`config.mk`:
```
export PLATFORM = asap7
export DESIGN_NAME = ps2_packet_rx_flat
export DESIGN_NICKNAME = d
export VERILOG_FILES = /design/src/rtl/ps2_pkg.sv /design/src/rtl/ps2_packet_rx_if.sv /design/src/rtl/ps2_sync_edge.sv /design/src/rtl/ps2_packet_rx.sv /design/src/flat_wrapper.sv
export SDC_FILE = /design/constraint.sdc
export NUM_CORES = 1
export LEC_CHECK = 0
export BUFFER_PORTS_ARGS = -buffer_cell BUFx2_ASAP7_75t_R
export CAP_MARGIN = 20
export CELL_PAD_IN_SITES_DETAIL_PLACEMENT = 0
export CELL_PAD_IN_SITES_GLOBAL_PLACEMENT = 2
export CORE_MARGIN = 0.75
export CORE_UTILIZATION = 38
export CORNER = TC
export CTS_CLUSTER_DIAMETER = 5
export DETAILED_ROUTE_END_ITERATION = 6
export HOLD_SLACK_MARGIN = 15.0
export PLACE_DENSITY = 0.84
export SLEW_MARGIN = 10
export SYNTH_ARGS = -nofsm -noshare
export SYNTH_HDL_FRONTEND = slang
export SYNTH_SLANG_ARGS = --single-unit
```
`constraint.sdc`:
```
# times in ps, capacitances in fF
create_clock -name ck -period 470 [get_ports ck]
set_clock_uncertainty 10 [all_clocks]
set_input_delay 94 -clock ck [delete_from_list [all_inputs] [get_ports ck]]
set_output_delay 94 -clock ck [all_outputs]
set_load 5 [all_outputs]
```
`src/rtl/ps2_pkg.sv`:
```
// Shared definitions for the PS/2 packet receiver: FSM encoding, frame
// constants and default timeout lengths.
package ps2_pkg;

    typedef enum logic [2:0] {
        ST_IDLE,
        ST_RECV,
        ST_PARITY,
        ST_STOP,
        ST_CHECK
    } ps2_state_e;

    localparam int   DATA_BITS   = 8;
    localparam logic START_BIT   = 1'b0;
    localparam logic STOP_BIT    = 1'b1;
    localparam int   BIT_TO_DEF  = 3400;
    localparam int   BYTE_TO_DEF = 20000;

    function automatic int max2(input int a, input int b);
        return (a > b) ? a : b;
    endfunction

endpackage

```
`src/rtl/ps2_packet_rx_if.sv`:
```
// Bus bundle between the PS/2 pins/enable and the packet consumer.
interface ps2_packet_rx_if #(
    parameter int NBYTES = 3
);
    logic                  ps2_clk;
    logic                  ps2_data;
    logic                  en;
    logic [8*NBYTES-1:0]   packet;
    logic                  packet_valid;
    logic                  parity_err;
    logic                  frame_err;
    logic                  timeout_err;
    logic [1:0]            byte_idx;

    modport master (
        output ps2_clk, ps2_data, en,
        input  packet, packet_valid, parity_err, frame_err, timeout_err, byte_idx
    );

    modport slave (
        input  ps2_clk, ps2_data, en,
        output packet, packet_valid, parity_err, frame_err, timeout_err, byte_idx
    );
endinterface

```
`src/rtl/ps2_sync_edge.sv`:
```
// Synchronises the raw PS/2 clock and data pins and flags ps2_clk falling
// edges. Flops reset to 1 so an idle bus never produces a spurious fall.
module ps2_sync_edge #(
    parameter int SYNC_STAGES = 2
) (
    input  logic ck,
    input  logic reset,
    input  logic ps2_clk,
    input  logic ps2_data,
    output logic clk_fall,
    output logic data_s
);
    logic [SYNC_STAGES-1:0] clk_sync_q, clk_sync_d;
    logic [SYNC_STAGES-1:0] data_sync_q, data_sync_d;
    logic                   clk_prev_q, clk_prev_d;

    always_comb begin
        clk_sync_d  = {clk_sync_q[SYNC_STAGES-2:0], ps2_clk};
        data_sync_d = {data_sync_q[SYNC_STAGES-2:0], ps2_data};
        clk_prev_d  = clk_sync_q[SYNC_STAGES-1];
    end

    always_ff @(posedge ck or posedge reset) begin
        if (reset) begin
            clk_sync_q  <= '1;
            data_sync_q <= '1;
            clk_prev_q  <= 1'b1;
        end else begin
            clk_sync_q  <= clk_sync_d;
            data_sync_q <= data_sync_d;
            clk_prev_q  <= clk_prev_d;
        end
    end

    assign clk_fall = clk_prev_q & ~clk_sync_q[SYNC_STAGES-1];
    assign data_s   = data_sync_q[SYNC_STAGES-1];
endmodule

```
`src/rtl/ps2_packet_rx.sv`:
```
// PS/2 device-to-host receiver: frames 11-bit bytes, checks start/parity/stop,
// and assembles NBYTES bytes into one packet with bit and inter-byte timeouts.
module ps2_packet_rx
    import ps2_pkg::*;
#(
    parameter int NBYTES      = 3,
    parameter int SYNC_STAGES = 2,
    parameter int BIT_TO      = BIT_TO_DEF,
    parameter int BYTE_TO     = BYTE_TO_DEF,
    parameter int MOUSE_SYNC  = 1
) (
    input  logic           ck,
    input  logic           reset,
    ps2_packet_rx_if.slave bus
);
    localparam int            PW       = 8 * NBYTES;
    localparam int            TW       = $clog2(max2(BIT_TO, BYTE_TO) + 1);
    localparam logic [TW-1:0] BIT_LIM  = TW'(BIT_TO);
    localparam logic [TW-1:0] BYTE_LIM = TW'(BYTE_TO);

    ps2_state_e    state_q, state_d;
    logic [2:0]    bitcnt_q, bitcnt_d;
    logic [7:0]    shreg_q, shreg_d;
    logic          par_q, par_d;
    logic          stop_q, stop_d;
    logic [1:0]    byte_idx_q, byte_idx_d;
    logic [PW-1:0] asm_q, asm_d;
    logic [PW-1:0] packet_q, packet_d;
    logic          packet_valid_q, packet_valid_d;
    logic          parity_err_q, parity_err_d;
    logic          frame_err_q, frame_err_d;
    logic          timeout_err_q, timeout_err_d;
    logic [TW-1:0] bit_tmr_q, bit_tmr_d;
    logic [TW-1:0] byte_tmr_q, byte_tmr_d;
    logic          clk_fall, data_s;

    ps2_sync_edge #(.SYNC_STAGES(SYNC_STAGES)) u_sync (
        .ck       (ck),
        .reset    (reset),
        .ps2_clk  (bus.ps2_clk),
        .ps2_data (bus.ps2_data),
        .clk_fall (clk_fall),
        .data_s   (data_s)
    );

    always_comb begin
        state_d        = state_q;
        bitcnt_d       = bitcnt_q;
        shreg_d        = shreg_q;
        par_d          = par_q;
        stop_d         = stop_q;
        byte_idx_d     = byte_idx_q;
        asm_d          = asm_q;
        packet_d       = packet_q;
        packet_valid_d = 1'b0;
        parity_err_d   = 1'b0;
        frame_err_d    = 1'b0;
        timeout_err_d  = 1'b0;
        bit_tmr_d      = bit_tmr_q;
        byte_tmr_d     = byte_tmr_q;

        unique case (state_q)
            ST_IDLE: begin
                if (clk_fall && data_s == START_BIT) begin
                    state_d    = ST_RECV;
                    bitcnt_d   = '0;
                    bit_tmr_d  = '0;
                    byte_tmr_d = '0;
                end else if (byte_idx_q != 2'd0 && byte_tmr_q != BYTE_LIM) begin
                    byte_tmr_d = byte_tmr_q + TW'(1);
                    if (byte_tmr_d == BYTE_LIM) begin
                        timeout_err_d = 1'b1;
                        byte_idx_d    = 2'd0;
                    end
                end
            end
            ST_RECV: begin
                if (clk_fall) begin
                    shreg_d  = {data_s, shreg_q[7:1]};
                    bitcnt_d = bitcnt_q + 3'd1;
                    if (bitcnt_q == 3'(DATA_BITS - 1)) state_d = ST_PARITY;
                end
            end
            ST_PARITY: begin
                if (clk_fall) begin
                    par_d   = data_s;
                    state_d = ST_STOP;
                end
            end
            ST_STOP: begin
                if (clk_fall) begin
                    stop_d  = data_s;
                    state_d = ST_CHECK;
                end
            end
            ST_CHECK: begin
                state_d = ST_IDLE;
                if (stop_q != STOP_BIT) begin
                    frame_err_d = 1'b1;
                    byte_idx_d  = 2'd0;
                end else if (!(^{shreg_q, par_q})) begin
                    parity_err_d = 1'b1;
                    byte_idx_d   = 2'd0;
                end else if (MOUSE_SYNC != 0 && byte_idx_q == 2'd0 && !shreg_q[3]) begin
                    frame_err_d = 1'b1;
                    byte_idx_d  = 2'd0;
                end else begin
                    for (int i = 0; i < NBYTES; i++) begin
                        if (byte_idx_q == 2'(i)) asm_d[8*i +: 8] = shreg_q;
                    end
                    if (byte_idx_q == 2'(NBYTES - 1)) begin
                        byte_idx_d     = 2'd0;
                        packet_d       = asm_d;
                        packet_valid_d = 1'b1;
                    end else begin
                        byte_idx_d = byte_idx_q + 2'd1;
                    end
                end
            end
            default: state_d = ST_IDLE;
        endcase

        // A fall in the expiry cycle wins: the timer clears instead of firing.
        if (state_q inside {ST_RECV, ST_PARITY, ST_STOP}) begin
            if (clk_fall) begin
                bit_tmr_d = '0;
            end else if (bit_tmr_q != BIT_LIM) begin
                bit_tmr_d = bit_tmr_q + TW'(1);
                if (bit_tmr_d == BIT_LIM) begin
                    timeout_err_d = 1'b1;
                    byte_idx_d    = 2'd0;
                    state_d       = ST_IDLE;
                end
            end
        end

        if (!bus.en) begin
            state_d        = ST_IDLE;
            byte_idx_d     = 2'd0;
            bit_tmr_d      = '0;
            byte_tmr_d     = '0;
            asm_d          = asm_q;
            packet_d       = packet_q;
            packet_valid_d = 1'b0;
            parity_err_d   = 1'b0;
            frame_err_d    = 1'b0;
            timeout_err_d  = 1'b0;
        end
    end

    always_ff @(posedge ck or posedge reset) begin
        if (reset) begin
            state_q        <= ST_IDLE;
            bitcnt_q       <= '0;
            shreg_q        <= '0;
            par_q          <= 1'b0;
            stop_q         <= 1'b0;
            byte_idx_q     <= '0;
            asm_q          <= '0;
            packet_q       <= '0;
            packet_valid_q <= 1'b0;
            parity_err_q   <= 1'b0;
            frame_err_q    <= 1'b0;
            timeout_err_q  <= 1'b0;
            bit_tmr_q      <= '0;
            byte_tmr_q     <= '0;
        end else begin
            state_q        <= state_d;
            bitcnt_q       <= bitcnt_d;
            shreg_q        <= shreg_d;
            par_q          <= par_d;
            stop_q         <= stop_d;
            byte_idx_q     <= byte_idx_d;
            asm_q          <= asm_d;
            packet_q       <= packet_d;
            packet_valid_q <= packet_valid_d;
            parity_err_q   <= parity_err_d;
            frame_err_q    <= frame_err_d;
            timeout_err_q  <= timeout_err_d;
            bit_tmr_q      <= bit_tmr_d;
            byte_tmr_q     <= byte_tmr_d;
        end
    end

    assign bus.packet       = packet_q;
    assign bus.packet_valid = packet_valid_q;
    assign bus.parity_err   = parity_err_q;
    assign bus.frame_err    = frame_err_q;
    assign bus.timeout_err  = timeout_err_q;
    assign bus.byte_idx     = byte_idx_q;
endmodule

```
`src/flat_wrapper.sv`:
```
// flat-port wrapper written by rule: the top's interface ports become plain ports
module ps2_packet_rx_flat import ps2_pkg::*;
#(
    parameter int NBYTES      = 3,
    parameter int SYNC_STAGES = 2,
    parameter int BIT_TO      = BIT_TO_DEF,
    parameter int BYTE_TO     = BYTE_TO_DEF,
    parameter int MOUSE_SYNC  = 1
)
  (ck, reset, bus_ps2_clk, bus_ps2_data, bus_en, bus_packet, bus_packet_valid, bus_parity_err, bus_frame_err, bus_timeout_err, bus_byte_idx);
  ps2_packet_rx_if #(.NBYTES(NBYTES)) bus_i ();
  input  logic ck;
  input  logic reset;
  input wire logic [$bits(bus_i.ps2_clk)-1:0] bus_ps2_clk;
  input wire logic [$bits(bus_i.ps2_data)-1:0] bus_ps2_data;
  input wire logic [$bits(bus_i.en)-1:0] bus_en;
  output wire logic [$bits(bus_i.packet)-1:0] bus_packet;
  output wire logic [$bits(bus_i.packet_valid)-1:0] bus_packet_valid;
  output wire logic [$bits(bus_i.parity_err)-1:0] bus_parity_err;
  output wire logic [$bits(bus_i.frame_err)-1:0] bus_frame_err;
  output wire logic [$bits(bus_i.timeout_err)-1:0] bus_timeout_err;
  output wire logic [$bits(bus_i.byte_idx)-1:0] bus_byte_idx;
  assign bus_i.ps2_clk = bus_ps2_clk;
  assign bus_i.ps2_data = bus_ps2_data;
  assign bus_i.en = bus_en;
  assign bus_packet = bus_i.packet;
  assign bus_packet_valid = bus_i.packet_valid;
  assign bus_parity_err = bus_i.parity_err;
  assign bus_frame_err = bus_i.frame_err;
  assign bus_timeout_err = bus_i.timeout_err;
  assign bus_byte_idx = bus_i.byte_idx;
  ps2_packet_rx #(.NBYTES(NBYTES), .SYNC_STAGES(SYNC_STAGES), .BIT_TO(BIT_TO), .BYTE_TO(BYTE_TO), .MOUSE_SYNC(MOUSE_SYNC)) u_core (.ck(ck), .reset(reset), .bus(bus_i));
endmodule
```
==> results.ini, run 1 <==
[grt]
grt_start_max_net_pins = 58
grt_pass1_wl_mm = 2.42
grt_pass1_vias = 5029
grtUsageTotal_pct = 7.45
gr-total-overflow = 0

[cts]
cts_root_buffer = BUFx4
cts_resized = 0
tritoncts = done
htree_levels = 3
ctsHoldBuffers = 2
clock_sinks = 97
cts_made_buffers = 9
clkTransAtPathRegs_ps = 31
cts_setup_buffers = 0
clk_latency_ps = 68
cts.path.max_buffers = 2

[logic_synthesis]
yosysUniqueCellTypes = 34
ys_top_cells_by_count = INVx1, DFFASRHQNx1, OA21x2
yosysMostFrequentCell = INVx1
postSynthCellCount = 557
synth_area_um2 = 78.4
ys_seq_area_share_pct = 46.9
ys_warn_count = 1
synth_area_leaders = DFFASRHQNx1, INVx1, AOI21x1, OA21x2, OR4x1
ys_async_sr_fraction_pct = 100
synth_top_cell_area_share_pct = 46.9
yosysTopAreaCell = DFFASRHQNx1
syn_avg_cell_area_um2 = 0.141
ys_ff_latch = 97
synth-main-ff-cell = DFFASRHQNx1

[sta]
fmax_ghz = 2.49
finalHoldViolCount = 0
timing.slew.headroom_pct = 42.8
final_max_slew_viol_count = 0
worst_pin_slew_ps = 183
fin_tns_setup_ps = 0
rsz0062_at_grt = no
period_minus_slack_ps = 402
setup_viol = 0
finalWorstSetupSlack_ps = 68.0
period_share_pct = 85.5

[setup_path]
endpoint_kind = flip-flop
reg2reg_depth = 7
slowest_delay_ps = 84
r2r-end = u_core.bus.packet[7]
crit_chain = XNOR2x1, XNOR2x1, XNOR2x1, XNOR2x2, OR5x1, BUFx3, AOI21x1
cpMaxStageDelayCell = DFFASRHQNx1
worstPathArrival_ps = 440
cp_common_cell = XNOR2x1
setup.worst_path.class = reg -> reg
r2r_start = u_core.shreg_q[3]
required_ps = 508
worstPathMaxFanout = 25
reg2reg_slack_ps = 68
critPathLaunchType = flip-flop

[route]
wl_per_cell_um = 1.89
vias_per_cell = 6.84
routed_wl_mm = 1.48
drc_errors = 0
dr.pass1.iters = 4
dr.first_iter.drc_count = 101
ant_nets = 0
vias = 5355

[power]
intPower_uw = 293
comb_power_share_pct = 39.8
sw_frac_of_total_pct = 46.4
vdd_drop_max_v = 0.00444
p_sw_uw = 254
p_clk_share_pct = 26.2
cellPowerDensity_nw_per_um2 = 6180
p_seq_share_pct = 34.0
p_leak_uw = 0.0641

[cells_and_area]
instances_no_fill = 783
areaGrowthSynthToFinish_pct = 12.8
antenna_cells = 0
final_layout_size_suffix_gt1_share_pct = 20.9
fillers = 1053
nNetsFinal = 679

[run_status]
outcome = complete, no violations

[min_path]
hold_class = in -> reg
hold_path_end = u_core.u_sync.clk_sync_q[0]
min_from = bus_ps2_clk
min_path_cells = 2

[flow_run]
drv_cap = 0

[die]
initial_core_util_pct = 39.0
die_h_um = 15.9
core_area_um2 = 201
floorplan.rows = 52
ios = 35
die_w_um = 15.9
dieArea_um2 = 252

[place]
hpwl_mm = 1.04
globalplace.congestion = 0.561
place_ws_ps = 72.7
dp_cells = 765
io_buffers = 34

## final cells by class
class	count	area (um2)	area share [%]
sequential	97	36.8	41.5
multi-input combinational	331	35.0	39.5
inverter	99	4.37	4.94
tie	97	4.24	4.79
tap	104	3.03	3.43
timing repair buffer	39	2.95	3.33
clock buffer	11	1.20	1.35
clock inverter	5	0.962	1.09
## worst max-delay path by stage
stage                       from                    end  slack (ps)  cells after the start
2_1_floorplan  u_core.shreg_q[3]  u_core.bus.packet[15]         108                      8
3_3_place_gp   u_core.shreg_q[3]   u_core.bus.packet[6]          80                      7
3_5_place_dp   u_core.shreg_q[3]   u_core.bus.packet[7]          73                      7
4_1_cts        u_core.shreg_q[3]   u_core.bus.packet[7]          72                      7
5_1_grt        u_core.shreg_q[3]   u_core.bus.packet[1]          61                      7
6_report       u_core.shreg_q[3]   u_core.bus.packet[7]          68                      7
## kinds of logic after synthesis
group / Yosys count / share of synthesized area [%]
xor gates and xnor gates: 18 / 3.76
AOI/OAI and AO/OA: 135 / 18.8
DFF: 97 / 46.9
and+or+nand+nor: 178 / 22.0
other: 1 / 0.0558
buffers and inverters: 128 / 8.46
## critical path, delay by kind of cell (launching register included)
| family | cells | cell delay [ps] |
|---|---|---|
| AND/OR/NAND/NOR | 1 | 53 |
| AO/OA/AOI/OAI | 1 | 23 |
| buffers and inverters | 1 | 47 |
| XOR/XNOR | 4 | 155 |
| flip-flops | 1 | 84 |
## cell usage in the layout, fill, tap and decap left out, types with 6 or more instances in the layout
| master | count |
|---|---|
| OA21x2 | 38 |
| BUFx4 | 9 |
| OAI21x1 | 10 |
| AND5x1 | 6 |
| OA211x2 | 6 |
| AOI21x1 | 36 |
| INVx1 | 97 |
| OR2x2 | 9 |
| AND2x2 | 15 |
| TIEHIx1 | 97 |
| OR3x1 | 23 |
| OR4x1 | 29 |
| OR5x1 | 10 |
| DFFASRHQNx1 | 97 |
| XNOR2x2 | 11 |
| AO21x1 | 31 |
| AND3x1 | 23 |
| NAND2x1 | 13 |
| NOR2x1 | 19 |
| AND4x1 | 27 |
| BUFx2 | 37 |
## power by group through the flow
stage / registers, uW / logic (uW) / clock network, uW
6_report: 186 / 218 / 143
5_1_grt: 187 / 227 / 154
4_1_cts: 186 / 217 / 147
3_5_place_dp: 192 / 216 / 0
3_3_place_gp: 191 / 213 / 0
2_1_floorplan: 189 / 210 / 0
## metal layers
metal	GRT usage, %	wire length, um
M3	16.3	785
M2	16.3	579
M7	0	0
M6	0	0
M5	1.26	20
M4	2.24	90
## stage by stage
| stage | cell area [um2] | utilization [%] | hold slack, ps | power [uW] |
|---|---|---|---|---|
| 2_1_floorplan | 82.6 | - | 36.6 | 400 |
| 6_report | 88.5 | 44.0 | 29.4 | 547 |
| 3_5_place_dp | 86.2 | 42.9 | 37.4 | 408 |
| 3_3_place_gp | 86.2 | 42.9 | 37.4 | 405 |
| 4_1_cts | 88.5 | 44.0 | 26.7 | 550 |
| 5_1_grt | 88.5 | 44.0 | 24.3 | 567 |
## flip-flops by register name, summed over array words and instances (netlist names), 2 cells and up
name / cells
u_core.bitcnt_q: 3
u_core.bus.packet: 24
u_core.bus.byte_idx: 2
u_core.state_q: 3
u_core.byte_tmr_q: 15
u_core.u_sync.data_sync_q: 2
u_core.bit_tmr_q: 15
u_core.asm_q: 16
u_core.u_sync.clk_sync_q: 2
u_core.shreg_q: 8
No activity file was read; power rests on OpenSTA's default activity.
==> run 2, diff against run 1 <==
CORE_UTILIZATION = 39   (was 38)
CTS_BUF_LIST = BUFx4_ASAP7_75t_R BUFx8_ASAP7_75t_R   (was not set)
PLACE_DENSITY = 0.86   (was 0.84)
==> run 2 against run 1 <==
Routed wire length is 0.54% lower; critical endpoint is now u_core.bus.packet[5]; largest cell class unchanged; total power grew 0.55%; final area hardly changed.
==> results.ini, run 2 (synthesis results as in run 1) <==
[cts]
cts_setup_buffers = 0
cts_made_buffers = 9
cts_root_buffer = BUFx4
clk_latency_ps = 69
tritoncts = done
htree_levels = 3
ctsHoldBuffers = 2
clock_sinks = 97
clkTransAtPathRegs_ps = 32
cts.path.max_buffers = 2
cts_resized = 0

[run_status]
outcome = complete, no violations

[route]
vias_per_cell = 6.76
dr.pass1.iters = 4
drc_errors = 0
dr.first_iter.drc_count = 146
routed_wl_mm = 1.47
vias = 5298
wl_per_cell_um = 1.87
ant_nets = 0

[power]
vdd_drop_max_v = 0.00457
p_leak_uw = 0.0644
cellPowerDensity_nw_per_um2 = 6220

[setup_path]
critPathLaunchType = flip-flop
r2r-end = u_core.bus.packet[5]
worstPathArrival_ps = 440
setup.worst_path.class = reg -> reg
r2r_start = u_core.shreg_q[3]
reg2reg_slack_ps = 69
worstPathMaxFanout = 25
reg2reg_depth = 7
endpoint_kind = flip-flop
required_ps = 509

[sta]
worst_pin_slew_ps = 176
finalHoldViolCount = 0
rsz0062_at_grt = no
period_minus_slack_ps = 401
period_share_pct = 85.3
fmax_ghz = 2.50
final_max_slew_viol_count = 0
setup_viol = 0
fin_tns_setup_ps = 0
timing.slew.headroom_pct = 45.1

[cells_and_area]
final_area_um2 = 88.5
largest_reg_flops = 24
most-common-layout-cells = INVx1, DFFASRHQNx1, TIEHIx1
final_layout_size_suffix_gt1_share_pct = 21.0
areaGrowthSynthToFinish_pct = 12.8
nNetsFinal = 680
antenna_cells = 0
fillers = 1036

[grt]
gr-total-overflow = 0
grt_start_max_net_pins = 55
grt_pass1_wl_mm = 2.43
grt_pass1_vias = 5018
grtUsageTotal_pct = 7.65

[min_path]
min_from = bus_ps2_data
hold_path_end = u_core.u_sync.data_sync_q[0]
min_path_cells = 2
hold_class = in -> reg

[place]
hpwl_mm = 1.06
globalplace.congestion = 0.542
io_buffers = 34
post_dp_cell_area_um2 = 86.3

[die]
die_w_um = 15.7
dieArea_um2 = 246
die_h_um = 15.7
floorplan.rows = 52
initial_core_util_pct = 39.5
core_area_um2 = 199
ios = 35

[flow_run]
drv_cap = 0

run 2: changes by cell type in the layout (fill, tap and decap cells not counted):
| cell | change |
|---|---|
| CKINVDCx5p33 | -2 |
| BUFx2 | -1 |
| INVx8 | +1 |
| CKINVDCx6p67 | +1 |
| BUFx10 | -1 |
| INVx6 | +1 |
| BUFx3 | +1 |
| BUFx8 | +1 |
run 2: worst max path at each step:
stage          slack, ps  cells past startpoint                    end               from
5_1_grt               57                      7   u_core.bus.packet[7]  u_core.shreg_q[3]
6_report              69                      7   u_core.bus.packet[5]  u_core.shreg_q[3]
3_3_place_gp          80                      7   u_core.bus.packet[6]  u_core.shreg_q[3]
2_1_floorplan        108                      8  u_core.bus.packet[15]  u_core.shreg_q[3]
3_5_place_dp          74                      7   u_core.bus.packet[5]  u_core.shreg_q[3]
4_1_cts               73                      7   u_core.bus.packet[5]  u_core.shreg_q[3]
run 2: metrics by stage:
| step | instances | utilization, % | hold WS, ps | total power, uW | setup WS [ps] |
|---|---|---|---|---|---|
| 6_report | 784 | 44.5 | 28.5 | 550 | 69.3 |
| 5_1_grt | 784 | 44.5 | 22.9 | 572 | 57.0 |
| 4_1_cts | 784 | 44.5 | 25.6 | 552 | 73.1 |
| 3_5_place_dp | 766 | 43.4 | 37.3 | 407 | 74.3 |
| 3_3_place_gp | 766 | 43.4 | 37.3 | 404 | 79.5 |
| 2_1_floorplan | 653 | - | 36.6 | 400 | 108 |
run 2: power breakdown:
group,internal (uW),switching [uW],leakage (uW)
sequential,175,11.1,0.0158
combinational,65.4,153,0.0464
clock,51.7,94.3,0.00226
run 2: layout make-up:
type                    count  area (um2)  share of cell area, %
inverters                  99        4.37                   4.94
multi-input cells         331        35.0                   39.5
clock buffers              10        1.09                   1.24
flip-flops and latches     97        36.8                   41.6
clock inverters             6       0.933                   1.05
repair buffers             40        3.03                   3.43
tie cells                  97        4.24                   4.80
well taps                 104        3.03                   3.43
run 2: worst max-delay path, cell delays in order, from the launching register on:
cell and delay, ps:
DFFASRHQNx1 83, XNOR2x1 35, XNOR2x1 30, XNOR2x1 28, XNOR2x2 62, OR5x1 54, BUFx3 47, AOI21x1 23
run 2: metal layers:
layer	track usage [%]	share of wire, %	wire length [um]
M7	0	0	0
M6	0	0	0
M5	1.89	2.2	32
M4	1.88	6.4	94
M3	16.5	53	778
M2	16.9	38	563
==> run 3, diff against run 2 <==
RECOVER_POWER = 50   (was not set)
==> run 3 against run 2 <==
The flow now finishes with violations (capacitance limit, slew limit); clock power is essentially flat; final cell count is the same; largest power group unchanged; first-iteration DRC count is the same; worst hold slack is essentially flat; non-clock buffer count is the same; maximum frequency is essentially flat; count of clock-buffer cells in the layout is the same; setup slack is essentially flat; final area shrank 0.12%; critical path depth is the same; sequential share of layout area is essentially flat; die area is the same.
==> results.ini, run 3 (synthesis results as in run 1) <==
[grt]
globalRoutem4Util_pct = 1.88
grt_use_m3_pct = 16.5
grtUsagem2_pct = 16.9
grt-busiest-layer = M2
gr-total-overflow = 0
grtUsageTotal_pct = 7.65
grt_pass1_wl_mm = 2.43
grt_start_max_net_pins = 55
grt_pass1_vias = 5018

[die]
core_area_um2 = 199
die_w_um = 15.7
die_h_um = 15.7
initial_core_util_pct = 39.5
floorplan.rows = 52
ios = 35
dieArea_um2 = 246

[sta]
final_max_slew_viol_count = 55
period_minus_slack_ps = 401
setup_viol = 0
rsz0062_at_grt = no
finalWorstSetupSlack_ps = 69.3
fmax_ghz = 2.50
period_share_pct = 85.3
fin_tns_setup_ps = 0
finalHoldViolCount = 0
worst_pin_slew_ps = 478
timing.slew.headroom_pct = -49.4

[setup_path]
endpoint_kind = flip-flop
slowest_delay_ps = 83
crit_chain = XNOR2x1, XNOR2x1, XNOR2x1, XNOR2x2, OR5x1, BUFx3, AOI21x1
worstPathArrival_ps = 440
reg2reg_depth = 7
reg2reg_slack_ps = 69
worstPathMaxFanout = 25
cp_num_buf_inv = 1
cpMaxStageDelayCell = DFFASRHQNx1
cp_common_cell = XNOR2x1
critPathLaunchType = flip-flop
setup.worst_path.class = reg -> reg
cp_top_family = XOR/XNOR gates
cp.depth = 7
required_ps = 509

[cells_and_area]
most-common-layout-cells = INVx1, DFFASRHQNx1, TIEHIx1
nNetsFinal = 680
final_layout_size_suffix_gt1_share_pct = 20.9
largest_reg_flops = 24
areaGrowthSynthToFinish_pct = 12.7
final_common_cell = INVx1
instances_no_fill = 784
antenna_cells = 0

[route]
vias_per_cell = 6.76
wl_m3_um = 778
route.layer.m2.wl_um = 562
routed_wl_mm = 1.47
drc_errors = 0
wl_per_cell_um = 1.87
dr.first_iter.drc_count = 146
vias = 5298
ant_nets = 0
dr.pass1.iters = 4
dr_wl_m4_um = 95

[place]
place_ws_ps = 74.3
dp_cells = 766
hpwl_mm = 1.06
io_buffers = 34
globalplace.congestion = 0.542

[cts]
clk_latency_ps = 69
cts.path.max_buffers = 2
cts_root_buffer = BUFx4
cts_setup_buffers = 0
clock_sinks = 97
cts_made_buffers = 9
tritoncts = done
htree_levels = 3
clkTransAtPathRegs_ps = 32
cts_resized = 0

[run_status]
violations = capacitance limit, slew limit
outcome = finished with violations

[min_path]
min_path_cells = 2
hold_class = in -> reg

[power]
vdd_drop_max_v = 0.00457
cellPowerDensity_nw_per_um2 = 6230
p_leak_uw = 0.0642

[flow_run]
drv_cap = 1

[run 3: cell types whose count changed in the layout (fill, tap and decap cells not counted)]
cell / before / now
BUFx2: 36 / 37
INVx1: 97 / 98
INVx3: 1 / 0
BUFx6f: 1 / 0
[run 3: routing by layer]
| layer | part of all wire [%] | vias to the layer above |
|---|---|---|
| M4 | 6.5 | 33 |
| M1 | - | 2047 |
| M2 | 38 | 2991 |
| M3 | 53 | 227 |
| M6 | 0 | 0 |
| M5 | 2.2 | 0 |
| M7 | 0 | - |
[run 3: path summary, 6_finish.rpt]
| check | endpoint | startpoint |
|---|---|---|
| worst max-delay path | u_core.bus.packet[5] | u_core.shreg_q[3] |
| worst max register to register | u_core.bus.packet[5] | u_core.shreg_q[3] |
| min in group asynchronous | u_core.bitcnt_q[1] | reset |
| max in group asynchronous | u_core.bus.packet[17] | reset |
| worst min register to register | u_core.u_sync.data_sync_q[1] | u_core.u_sync.data_sync_q[0] |
| worst min-delay path | u_core.u_sync.data_sync_q[0] | bus_ps2_data |
[run 3: through the flow]
stage	hold WS, ps	instance area [um2]	power (uW)	utilization (%)
after floorplan	36.6	82.6	400	-
after global placement	37.3	86.3	404	43.4
after detailed placement	37.3	86.3	407	43.4
after CTS	25.6	88.5	552	44.5
after global routing	22.9	88.4	572	44.5
final	28.4	88.4	550	44.5
[run 3: timing repair]
item                                    4_1_cts  5_1_grt
endpoints found under the hold margin         2        0
endpoints found under the setup margin        0        0
hold buffers                                  2        0
[run 3: layout make-up]
class,count,area (um2)
fillers,1038,110
tie cells,97,4.24
repair buffers,40,2.96
clock buffers,10,1.09
well taps,104,3.03
flip-flops and latches,97,36.8
multi-input cells,331,35.0
clock inverters,6,0.933
inverters,99,4.34
[run 3: report_power, final]
part	internal [uW]	leakage (uW)	switching [uW]
Sequential	175	0.0158	11.1
Clock	51.7	0.00226	94.3
Combinational	65.2	0.0462	153
